===== config.mk =====
export PLATFORM = ihp-sg13g2
export DESIGN_NAME = torv32_bpred_flat
export DESIGN_NICKNAME = d
export VERILOG_FILES = /design/src/rtl/torv32_bpred_if.sv /design/src/rtl/torv32_bpred.sv /design/src/flat_wrapper.sv
export SDC_FILE = /design/constraint.sdc
export NUM_CORES = 2
export LEC_CHECK = 0
export ABC_AREA = 1
export BUFFER_PORTS_ARGS = -buffer_cell sg13g2_buf_2
export CELL_PAD_IN_SITES_DETAIL_PLACEMENT = 1
export CELL_PAD_IN_SITES_GLOBAL_PLACEMENT = 2
export CORE_UTILIZATION = 25
export CTS_BUF_LIST = sg13g2_buf_2
export DETAILED_ROUTE_END_ITERATION = 12
export PLACE_DENSITY_LB_ADDON = 0.2
export SLEW_MARGIN = 20
export SYNTH_ARGS = -nofsm -noshare
export SYNTH_HDL_FRONTEND = slang
export SYNTH_SLANG_ARGS = --single-unit

===== constraint.sdc =====
create_clock -name clk -period 2 [get_ports clk]
set_input_delay 0.2 -clock clk [delete_from_list [all_inputs] [get_ports clk]]
set_output_delay 0.2 -clock clk [all_outputs]
set_load 0.01 [all_outputs]

===== src/rtl/torv32_bpred_if.sv =====
`default_nettype none
// +----------------------------------------------------------------------------+
// | Module   : torv32_bpred_if                                                  |
// | Purpose  : Fetch-lookup and execute-resolution signal bundle between the   |
// |            torv32 core (master) and the branch predictor (slave).           |
// | Signals  : f_pc -> f_pred_taken / f_pred_target   (fetch lookup)            |
// |            e_valid, e_pc, e_is_branch, e_is_jump, e_taken, e_target,        |
// |            e_pred_taken, e_pred_target -> e_mispredict / e_redirect_pc      |
// | Revision : 1.0 - initial release                                            |
// +----------------------------------------------------------------------------+
interface torv32_bpred_if;
  logic [31:0] f_pc;
  logic        f_pred_taken;
  logic [31:0] f_pred_target;

  logic        e_valid;
  logic [31:0] e_pc;
  logic        e_is_branch;
  logic        e_is_jump;
  logic        e_taken;
  logic [31:0] e_target;
  logic        e_pred_taken;
  logic [31:0] e_pred_target;
  logic        e_mispredict;
  logic [31:0] e_redirect_pc;

  modport master (
    output f_pc,
    input  f_pred_taken, f_pred_target,
    output e_valid, e_pc, e_is_branch, e_is_jump, e_taken, e_target,
    output e_pred_taken, e_pred_target,
    input  e_mispredict, e_redirect_pc
  );

  modport slave (
    input  f_pc,
    output f_pred_taken, f_pred_target,
    input  e_valid, e_pc, e_is_branch, e_is_jump, e_taken, e_target,
    input  e_pred_taken, e_pred_target,
    output e_mispredict, e_redirect_pc
  );
endinterface
`default_nettype wire


===== src/rtl/torv32_bpred.sv =====
`default_nettype none
// +----------------------------------------------------------------------------+
// | Module   : torv32_bpred                                                     |
// | Purpose  : Branch predictor for the torv32 5-stage pipeline. Fetch-stage    |
// |            lookup of a direct-mapped BTB and a 2-bit-counter BHT (bimodal   |
// |            or gshare); execute-stage update and mispredict detection.       |
// |            A table-init sweep runs after every reset.                       |
// | Ports    : clk, resetn (sync, active-low)                                   |
// |            bp            : torv32_bpred_if.slave (fetch + execute bundle)   |
// |            busy          : init sweep in progress, core stalls fetch        |
// |            perf_branches : resolved branch/jump count (wraps)               |
// |            perf_mispred  : mispredict count (wraps)                         |
// | Revision : 1.0 - initial release                                            |
// +----------------------------------------------------------------------------+
module torv32_bpred #(
  parameter int BHT_BITS = 6,
  parameter int BTB_BITS = 4,
  parameter int GHR_LEN  = 0,
  parameter int TAG_BITS = 30 - BTB_BITS
) (
  input  logic                 clk,
  input  logic                 resetn,
  torv32_bpred_if.slave        bp,
  output logic                 busy,
  output logic [31:0]          perf_branches,
  output logic [31:0]          perf_mispred
);

  localparam int BHT_N      = 1 << BHT_BITS;
  localparam int BTB_N      = 1 << BTB_BITS;
  localparam int SWEEP_BITS = (BHT_BITS > BTB_BITS) ? BHT_BITS : BTB_BITS;
  localparam logic [SWEEP_BITS-1:0] SWEEP_LAST = '1;

  typedef enum logic [0:0] {ST_INIT = 1'b0, ST_RUN = 1'b1} state_t;

  state_t                state;
  logic [SWEEP_BITS-1:0] ptr;
  logic                  run;

  // Tables carry no reset; the init sweep establishes their contents.
  logic [1:0]          bht        [0:BHT_N-1];
  logic                btb_valid  [0:BTB_N-1];
  logic [TAG_BITS-1:0] btb_tag    [0:BTB_N-1];
  logic [31:0]         btb_target [0:BTB_N-1];
  logic                btb_jump   [0:BTB_N-1];

  // Global history, zero-extended to BHT index width (all zeros when bimodal).
  logic [BHT_BITS-1:0] ghr_ext;

  assign run = (state == ST_RUN);

  // ---------------------------------------------------------------------------
  // Global history register
  // ---------------------------------------------------------------------------
  generate
    if (GHR_LEN == 0) begin : g_bimodal
      assign ghr_ext = '0;
    end else begin : g_gshare
      logic [GHR_LEN-1:0] ghr;

      always_ff @(posedge clk) begin
        if (!resetn) begin
          ghr <= '0;
        end else if (run && bp.e_valid && bp.e_is_branch) begin
          // Truncating cast keeps the newest GHR_LEN outcomes.
          ghr <= GHR_LEN'({ghr, bp.e_taken});
        end
      end

      assign ghr_ext = BHT_BITS'(ghr);
    end
  endgenerate

  // ---------------------------------------------------------------------------
  // Fetch-stage lookup (zero latency, reads pre-update table state)
  // ---------------------------------------------------------------------------
  logic [BHT_BITS-1:0] f_bidx;
  logic [BTB_BITS-1:0] f_tidx;
  logic [TAG_BITS-1:0] f_tag;
  logic                f_hit;
  logic                f_taken;

  assign f_bidx  = bp.f_pc[BHT_BITS+1:2] ^ ghr_ext;
  assign f_tidx  = bp.f_pc[BTB_BITS+1:2];
  assign f_tag   = bp.f_pc[TAG_BITS+BTB_BITS+1:BTB_BITS+2];
  assign f_hit   = btb_valid[f_tidx] && (btb_tag[f_tidx] == f_tag);
  assign f_taken = run && f_hit && (btb_jump[f_tidx] || bht[f_bidx][1]);

  assign bp.f_pred_taken  = f_taken;
  assign bp.f_pred_target = f_taken ? btb_target[f_tidx] : (bp.f_pc + 32'd4);

  // ---------------------------------------------------------------------------
  // Execute-stage resolution
  // ---------------------------------------------------------------------------
  logic                e_act;
  logic                e_ctrl;
  logic [31:0]         e_nxt;
  logic                e_mp;
  logic [BHT_BITS-1:0] e_bidx;
  logic [BTB_BITS-1:0] e_tidx;
  logic [TAG_BITS-1:0] e_tag;
  logic [1:0]          e_cnt;
  logic [1:0]          e_cnt_nxt;

  assign e_act  = bp.e_is_jump || (bp.e_is_branch && bp.e_taken);
  assign e_ctrl = bp.e_valid && (bp.e_is_branch || bp.e_is_jump);
  assign e_nxt  = e_act ? bp.e_target : (bp.e_pc + 32'd4);
  assign e_mp   = run && e_ctrl &&
                  ((e_act != bp.e_pred_taken) ||
                   (e_act && (bp.e_target != bp.e_pred_target)));

  assign bp.e_mispredict  = e_mp;
  assign bp.e_redirect_pc = e_nxt;

  assign e_bidx = bp.e_pc[BHT_BITS+1:2] ^ ghr_ext;
  assign e_tidx = bp.e_pc[BTB_BITS+1:2];
  assign e_tag  = bp.e_pc[TAG_BITS+BTB_BITS+1:BTB_BITS+2];
  assign e_cnt  = bht[e_bidx];

  // Saturating 2-bit counter step.
  always_comb begin
    e_cnt_nxt = e_cnt;
    if (bp.e_taken) begin
      if (e_cnt != 2'b11) e_cnt_nxt = e_cnt + 2'b01;
    end else begin
      if (e_cnt != 2'b00) e_cnt_nxt = e_cnt - 2'b01;
    end
  end

  // ---------------------------------------------------------------------------
  // Table writes: sweep during INIT, training during RUN
  // ---------------------------------------------------------------------------
  always_ff @(posedge clk) begin
    if (resetn) begin
      if (!run) begin
        // Smaller table index wraps; rewriting an entry is harmless.
        bht[ptr[BHT_BITS-1:0]]       <= 2'b01;
        btb_valid[ptr[BTB_BITS-1:0]] <= 1'b0;
      end else if (bp.e_valid) begin
        if (bp.e_is_branch) begin
          bht[e_bidx] <= e_cnt_nxt;
        end
        if (e_act) begin
          btb_valid[e_tidx]  <= 1'b1;
          btb_tag[e_tidx]    <= e_tag;
          btb_target[e_tidx] <= bp.e_target;
          btb_jump[e_tidx]   <= bp.e_is_jump;
        end
      end
    end
  end

  // ---------------------------------------------------------------------------
  // Control FSM, busy flag and performance counters
  // ---------------------------------------------------------------------------
  always_ff @(posedge clk) begin
    if (!resetn) begin
      state         <= ST_INIT;
      ptr           <= '0;
      busy          <= 1'b1;
      perf_branches <= '0;
      perf_mispred  <= '0;
    end else if (state == ST_INIT) begin
      ptr <= ptr + 1'b1;
      if (ptr == SWEEP_LAST) begin
        state <= ST_RUN;
        busy  <= 1'b0;
      end
    end else begin
      if (e_ctrl) perf_branches <= perf_branches + 32'd1;
      if (e_mp)   perf_mispred  <= perf_mispred + 32'd1;
    end
  end

endmodule
`default_nettype wire


===== src/flat_wrapper.sv =====
// flat-port wrapper written by rule: the top's interface ports become plain ports
module torv32_bpred_flat 
#(
  parameter int BHT_BITS = 6,
  parameter int BTB_BITS = 4,
  parameter int GHR_LEN  = 0,
  parameter int TAG_BITS = 30 - BTB_BITS
)
  (clk, resetn, busy, perf_branches, perf_mispred, bp_f_pc, bp_f_pred_taken, bp_f_pred_target, bp_e_valid, bp_e_pc, bp_e_is_branch, bp_e_is_jump, bp_e_taken, bp_e_target, bp_e_pred_taken, bp_e_pred_target, bp_e_mispredict, bp_e_redirect_pc);
  torv32_bpred_if bp_i ();
  input  logic clk;
  input  logic resetn;
  output logic busy;
  output logic [31:0] perf_branches;
  output logic [31:0] perf_mispred;
  input wire logic [$bits(bp_i.f_pc)-1:0] bp_f_pc;
  output wire logic [$bits(bp_i.f_pred_taken)-1:0] bp_f_pred_taken;
  output wire logic [$bits(bp_i.f_pred_target)-1:0] bp_f_pred_target;
  input wire logic [$bits(bp_i.e_valid)-1:0] bp_e_valid;
  input wire logic [$bits(bp_i.e_pc)-1:0] bp_e_pc;
  input wire logic [$bits(bp_i.e_is_branch)-1:0] bp_e_is_branch;
  input wire logic [$bits(bp_i.e_is_jump)-1:0] bp_e_is_jump;
  input wire logic [$bits(bp_i.e_taken)-1:0] bp_e_taken;
  input wire logic [$bits(bp_i.e_target)-1:0] bp_e_target;
  input wire logic [$bits(bp_i.e_pred_taken)-1:0] bp_e_pred_taken;
  input wire logic [$bits(bp_i.e_pred_target)-1:0] bp_e_pred_target;
  output wire logic [$bits(bp_i.e_mispredict)-1:0] bp_e_mispredict;
  output wire logic [$bits(bp_i.e_redirect_pc)-1:0] bp_e_redirect_pc;
  assign bp_i.f_pc = bp_f_pc;
  assign bp_f_pred_taken = bp_i.f_pred_taken;
  assign bp_f_pred_target = bp_i.f_pred_target;
  assign bp_i.e_valid = bp_e_valid;
  assign bp_i.e_pc = bp_e_pc;
  assign bp_i.e_is_branch = bp_e_is_branch;
  assign bp_i.e_is_jump = bp_e_is_jump;
  assign bp_i.e_taken = bp_e_taken;
  assign bp_i.e_target = bp_e_target;
  assign bp_i.e_pred_taken = bp_e_pred_taken;
  assign bp_i.e_pred_target = bp_e_pred_target;
  assign bp_e_mispredict = bp_i.e_mispredict;
  assign bp_e_redirect_pc = bp_i.e_redirect_pc;
  torv32_bpred #(.BHT_BITS(BHT_BITS), .BTB_BITS(BTB_BITS), .GHR_LEN(GHR_LEN), .TAG_BITS(TAG_BITS)) u_core (.clk(clk), .resetn(resetn), .bp(bp_i), .busy(busy), .perf_branches(perf_branches), .perf_mispred(perf_mispred));
endmodule

# ---- After elaboration in Yosys (flattened, before gate mapping)
# Memories as Yosys holds them, arrays and structs flattened.
# Index checks and enable logic that the tools add are counted.
dict set report totals {
  output_inout_bits 131
  reg_bits 72
  n_memories 5
  elab_cells 67
  in_bits 135
  ram_bits 1088
}
dict set report classes {
  eq_ne 5
  n_bitwise 1
  n_reduce_logical 18
  add_sub_neg 7
  muxes 26
}
# memory depth word_bits rd rd_clocked_by_memory_dff write_ports line
set memory_table {}
lappend memory_table {u_core.btb_target 16 32 1 0 1 torv32_bpred.sv:44} ;# logic [31:0] btb_target [0:BTB_N-1];
lappend memory_table {u_core.btb_tag 16 26 1 0 1 torv32_bpred.sv:43} ;# logic [TAG_BITS-1:0] btb_tag [0:BTB_N-1];
lappend memory_table {u_core.bht 64 2 2 0 1 torv32_bpred.sv:41} ;# logic [1:0] bht [0:BHT_N-1];
lappend memory_table {u_core.btb_jump 16 1 1 0 1 torv32_bpred.sv:45} ;# logic btb_jump [0:BTB_N-1];
lappend memory_table {u_core.btb_valid 16 1 1 0 1 torv32_bpred.sv:42} ;# logic btb_valid [0:BTB_N-1];
# cell n
set op_table {}
lappend op_table {{adder 32 x 1 -> 32 bit, second input constant} 2}
lappend op_table {{adder 32 x 3 -> 32 bit, second input constant} 2}
lappend op_table {{2-to-1 mux 32 bit} 2}
lappend op_table {{inequality test 32 bit} 1}
lappend op_table {{== test 26 bit} 1}
lappend op_table {{2-to-1 mux 1 bit} 18}
lappend op_table {{logical AND 1 bit} 8}
lappend op_table {{2-to-1 mux 2 bit} 4}
lappend op_table {{adder 6 x 1 -> 6 bit, second input constant} 1}
lappend op_table {{== test 6 bit, second input constant} 1}
lappend op_table {{2-to-1 mux 6 bit} 1}
lappend op_table {{AND reduction 2 bit} 3}
lappend op_table {{logical OR 1 bit} 4}
lappend op_table {{2-to-1 mux 4 bit} 1}
lappend op_table {{adder 2 x 1 -> 2 bit, second input constant} 1}
lappend op_table {{inequality test 2 bit, second input constant} 1}
lappend op_table {{nonzero test 2 bit} 1}
lappend op_table {{OR reduction 2 bit} 1}
lappend op_table {{subtractor 2 x 1 -> 2 bit, second input constant} 1}
lappend op_table {{inequality test 1 bit} 1}
lappend op_table {{inverter 1 bit} 1}
lappend op_table {{OR reduction 1 bit} 1}

# ---- Longest topological paths before layout
dict set report logic_depth {
  depth_word 9
  mapped_depth 25
  ltp_nobuf 24
}

# ---- Worst setup path before layout
# Ideal clock, no wire load.
dict set report synth_timing {
  path_kind {input to output}
  startpoint {input bp_e_pc[4]}
  endpoint {output bp_e_redirect_pc[29]}
  path_stages 20
  path_buffers 6
  slack_ns -0.178
  t_required_ns 1.800
  t_arrival_ns 1.978
  cell_sequence {buf_8 nand2_2 buf_8 nor2_2 nand4_1 buf_4 nor3_2 nand4_1 buf_2 nor3_2 nand4_1 buf_4 nor3_2 nand4_1 buf_4 nor3_2 nand2_2 nor2_2 xnor2_1 a21oi_1}
}
dict set report synth_via {
  elab_chain_len 2
}
# item line
set synth_lines {}
lappend synth_lines {{start: declaration} flat_wrapper.sv:20} ;# input wire logic [$bits(bp_i.e_pc)-1:0] bp_e_pc;
lappend synth_lines {{adder 32 x 3 -> 32 bit} torv32_bpred.sv:107} ;# assign e_nxt = e_act ? bp.e_target : (bp.e_pc + 32'd4);
lappend synth_lines {{2-to-1 mux 32 bit} torv32_bpred.sv:107}
lappend synth_lines {{end: declaration} flat_wrapper.sv:28} ;# output wire logic [$bits(bp_i.e_redirect_pc)-1:0] bp_e_redirect_pc;
# Every way passes these cells.

# ---- Worst setup path in the final report
dict set report layout_timing {
  startpoint {memory u_core.btb_tag[9][23] (netlist bit)}
  endpoint {output bp_f_pred_target[28]}
}
dict set report layout_via {
  elab_chain_len 6
}
# item line
set layout_lines {}
lappend layout_lines {{start: declaration} torv32_bpred.sv:43}
lappend layout_lines {{memory (16 x 26 bit)} n/a}
lappend layout_lines {{== test 26 bit} torv32_bpred.sv:86} ;# assign f_hit = btb_valid[f_tidx] && (btb_tag[f_tidx] == f_tag);
lappend layout_lines {{logical AND 1 bit} torv32_bpred.sv:86}
lappend layout_lines {{logical AND 1 bit (2 in a row)} torv32_bpred.sv:87} ;# assign f_taken = run && f_hit && (btb_jump[f_tidx] || bht[f_bidx][1]);
lappend layout_lines {{2-to-1 mux 32 bit} torv32_bpred.sv:90} ;# assign bp.f_pred_target = f_taken ? btb_target[f_tidx] : (bp.f_pc + 32'd4);
lappend layout_lines {{end: declaration} flat_wrapper.sv:18} ;# output wire logic [$bits(bp_i.f_pred_target)-1:0] bp_f_pred_target;
# Every way passes these cells.

==> results.cfg <==
[status]
outcome = finished with violations
violations = max-fanout violations, negative setup slack

[route]
vias = 54570
antenna_left = 0
finalWirelength_microns = 356500
drtIter0Drc = 2312
drcViolationCount = 0
wire_per_inst_microns = 36.05
dr.pass1.iters = 5
viasPerCell = 5.518

[sta]
fin_crit_sh_pct = 164.0
drv_fanout = 1
max_freq_ghz = 0.3049
min_period_ns = 3.280
final_hold_viol_count = 0
worst_slack_ns = -1.280
finalSetupTns_ns = -74.05
slew_violations = 0
worst_pin_slew_ns = 0.5741
rsz0062_at_grt = yes
setup_viol = 247
finClkSkew_ns = 0.05963
slew_headroom_pct = 77.10

[logic_synthesis]
synth_area_leaders = dfrbpq_1 55%, o21ai_1 11%, nand2_1 10%
synth_commonest_cells = 1470 x nand2_1, 1279 x o21ai_1, 1160 x dfrbpq_1
syn_area_per_cell_sq_um = 15.58
yosysUniqueCellTypes = 38
yosysSeqAreaShare_pct = 54.80
synth_top_flop_cell = dfrbpq_1
ys_ff_latch = 1160
syn_area_sq_mm = 0.1037
synth_most_common_cell = nand2_1
ys.warnings.count = 1
synth_top_area_share_pct = 54.80
syn-instance-count = 6658
yosysTopAreaCell = dfrbpq_1

[cells_and_area]
fill_cells = 30190
drive_above_1_share_pct = 16.31
nets = 9881
stdcell_area_sq_mm = 0.1386
multi_input_area_sq_mm = 0.04105
syn2layout_area_growth_pct = 33.68
register_area_sq_mm = 0.05686

[placement]
place.gp.congestion = 0.5103
place_area_sq_mm = 0.1278
pre_cts_slack_ns = -1.258
io_buffers = 265
dp_hpwl_microns = 281700

[global_route]
grt_pass1_vias = 59490
gr-total-overflow = 0
grt_pass1_wl_microns = 499300
grt_max_degree = 17
gr-usage-all-layers_pct = 9.698
antenna_found_initial = 6

[power]
p_leak_nw = 16990
ir_drop_mv = 13.98
power_w = 0.04584
power.density_mw_per_mm2 = 330.6

[min_path]
whs_path_depth = 5
hold_path_class = input pin to register

[setup_path]
crit_required_ns = 1.80
worstSetupStartpointType = register
r2r_cells = 18
crit_type = register to output port
cp.arrival_ns = 3.08
critPathCaptureType = output port
reg2reg_slack_ns = -0.26
worstPathMaxFanout = 8

[floorplan]
chipHeight_microns = 679.1
initial_utilization_pct = 25.07
die_x_microns = 679.1
fp.dieArea_sq_mm = 0.4611
nWellTaps = 0
core_sq_mm = 0.4136
io_pins = 266
rows = 170

[cts]
cts.sinks = 1160
cts_buffers = 388
htreeDepth = 6
cts_tree = done
path_clk_slew_ns = 0.05
cts-root-buf = buf_2
clk_path_buf_depth = 4
clk_latency_ns = 0.96

[run]
maxCapViolCount = 0
per-stage QoR:
stage,util (%),hold slack (ns),instances
floorplan,-,0.2657,7817
global placement,30.90,0.2752,9155
detailed placement,30.91,0.2776,9156
CTS,32.53,0.0005059,9832
global route,33.51,-0.002775,9882
finish,33.52,0.1836,9889
cells in the final DEF (no fill, tap or decap), types with 256 or more instances in the layout:
cell	n
nand2b_1	360
dfrbpq_1	1141
inv_1	339
o21ai_1	1279
nor2_1	265
nand3_1	413
buf_2	829
buf_1	1087
nand2_1	1384
tiehi	1160
buf_8	256
final timing paths:
path,from,end
setup / recovery,u_core.btb_tag[9][23],bp_f_pred_target[28]
hold / removal,bp_e_pc[15],u_core.btb_tag[3][9]
setup reg to reg,u_core.run,u_core.btb_target[3][6]
hold reg to reg,u_core.btb_target[5][11],u_core.btb_target[5][11]
registers in the layout (all words and copies together), names as in the netlist:
name and flops:
u_core.bht 128, u_core.btb_jump 16, u_core.btb_tag 416, u_core.btb_target 512, u_core.btb_valid 16, u_core.busy 1, u_core.perf_branches 32, u_core.perf_mispred 32
u_core.ptr 6, u_core.run 1
timing repair:
action                                  4_1_cts  5_1_grt
resized for setup                            79      404
pin swaps                                    36       76
hold endpoints to repair                    791      263
hold buffers                                 94       28
gates cloned                                  0        0
endpoints found under the setup margin      429      911
setup buffers                                71       86
cell type report:
cell class | count | area share, %
antenna | 7 | 0.02748
clock buffer | 401 | 2.624
clock inverter | 125 | 0.5170
inverter | 270 | 1.128
multi-input combinational | 4634 | 29.61
sequential | 1160 | 41.02
tie | 1160 | 6.073
timing repair buffer | 2132 | 19.00
kinds of logic after synthesis:
| group | share of synthesized area (%) |
|---|---|
| and+or+nand+nor | 21.88 |
| AOI/OAI and AO/OA | 16.34 |
| other | 0.006999 |
| muxes | 0.2100 |
| DFF | 54.80 |
| buffers and inverters | 6.318 |
| xor gates and xnor gates | 0.4479 |
worst max-delay path, stage by stage (launching register included):
cell	delay, ns
dfrbpq_1	0.21
nand2b_1	0.10
nand3_1	0.05
nand3_1	0.09
a22oi_1	0.22
a21oi_1	0.13
nor3_1	0.19
nand3b_1	0.14
nor3_2	0.12
nand2_2	0.13
buf_1	0.12
buf_2	0.09
buf_8	0.09
buf_4	0.10
buf_2	0.10
o21ai_1	0.13
buf_2	0.13
layer usage:
metal / vias up / GRT usage [%] / routed length, microns
Metal4: 4 / 0.05739 / 3668
Metal5: - / 0 / 35
Metal1: 28430 / - / -
Metal2: 25650 / 21.21 / 175800
Metal3: 483 / 17.71 / 176900
report_power, final:
group          internal [W]  switching (W)
combinational       0.00116        0.00220
sequential           0.0314      0.0000604
clock               0.00414        0.00688
Power figures use the tool's default switching activity.
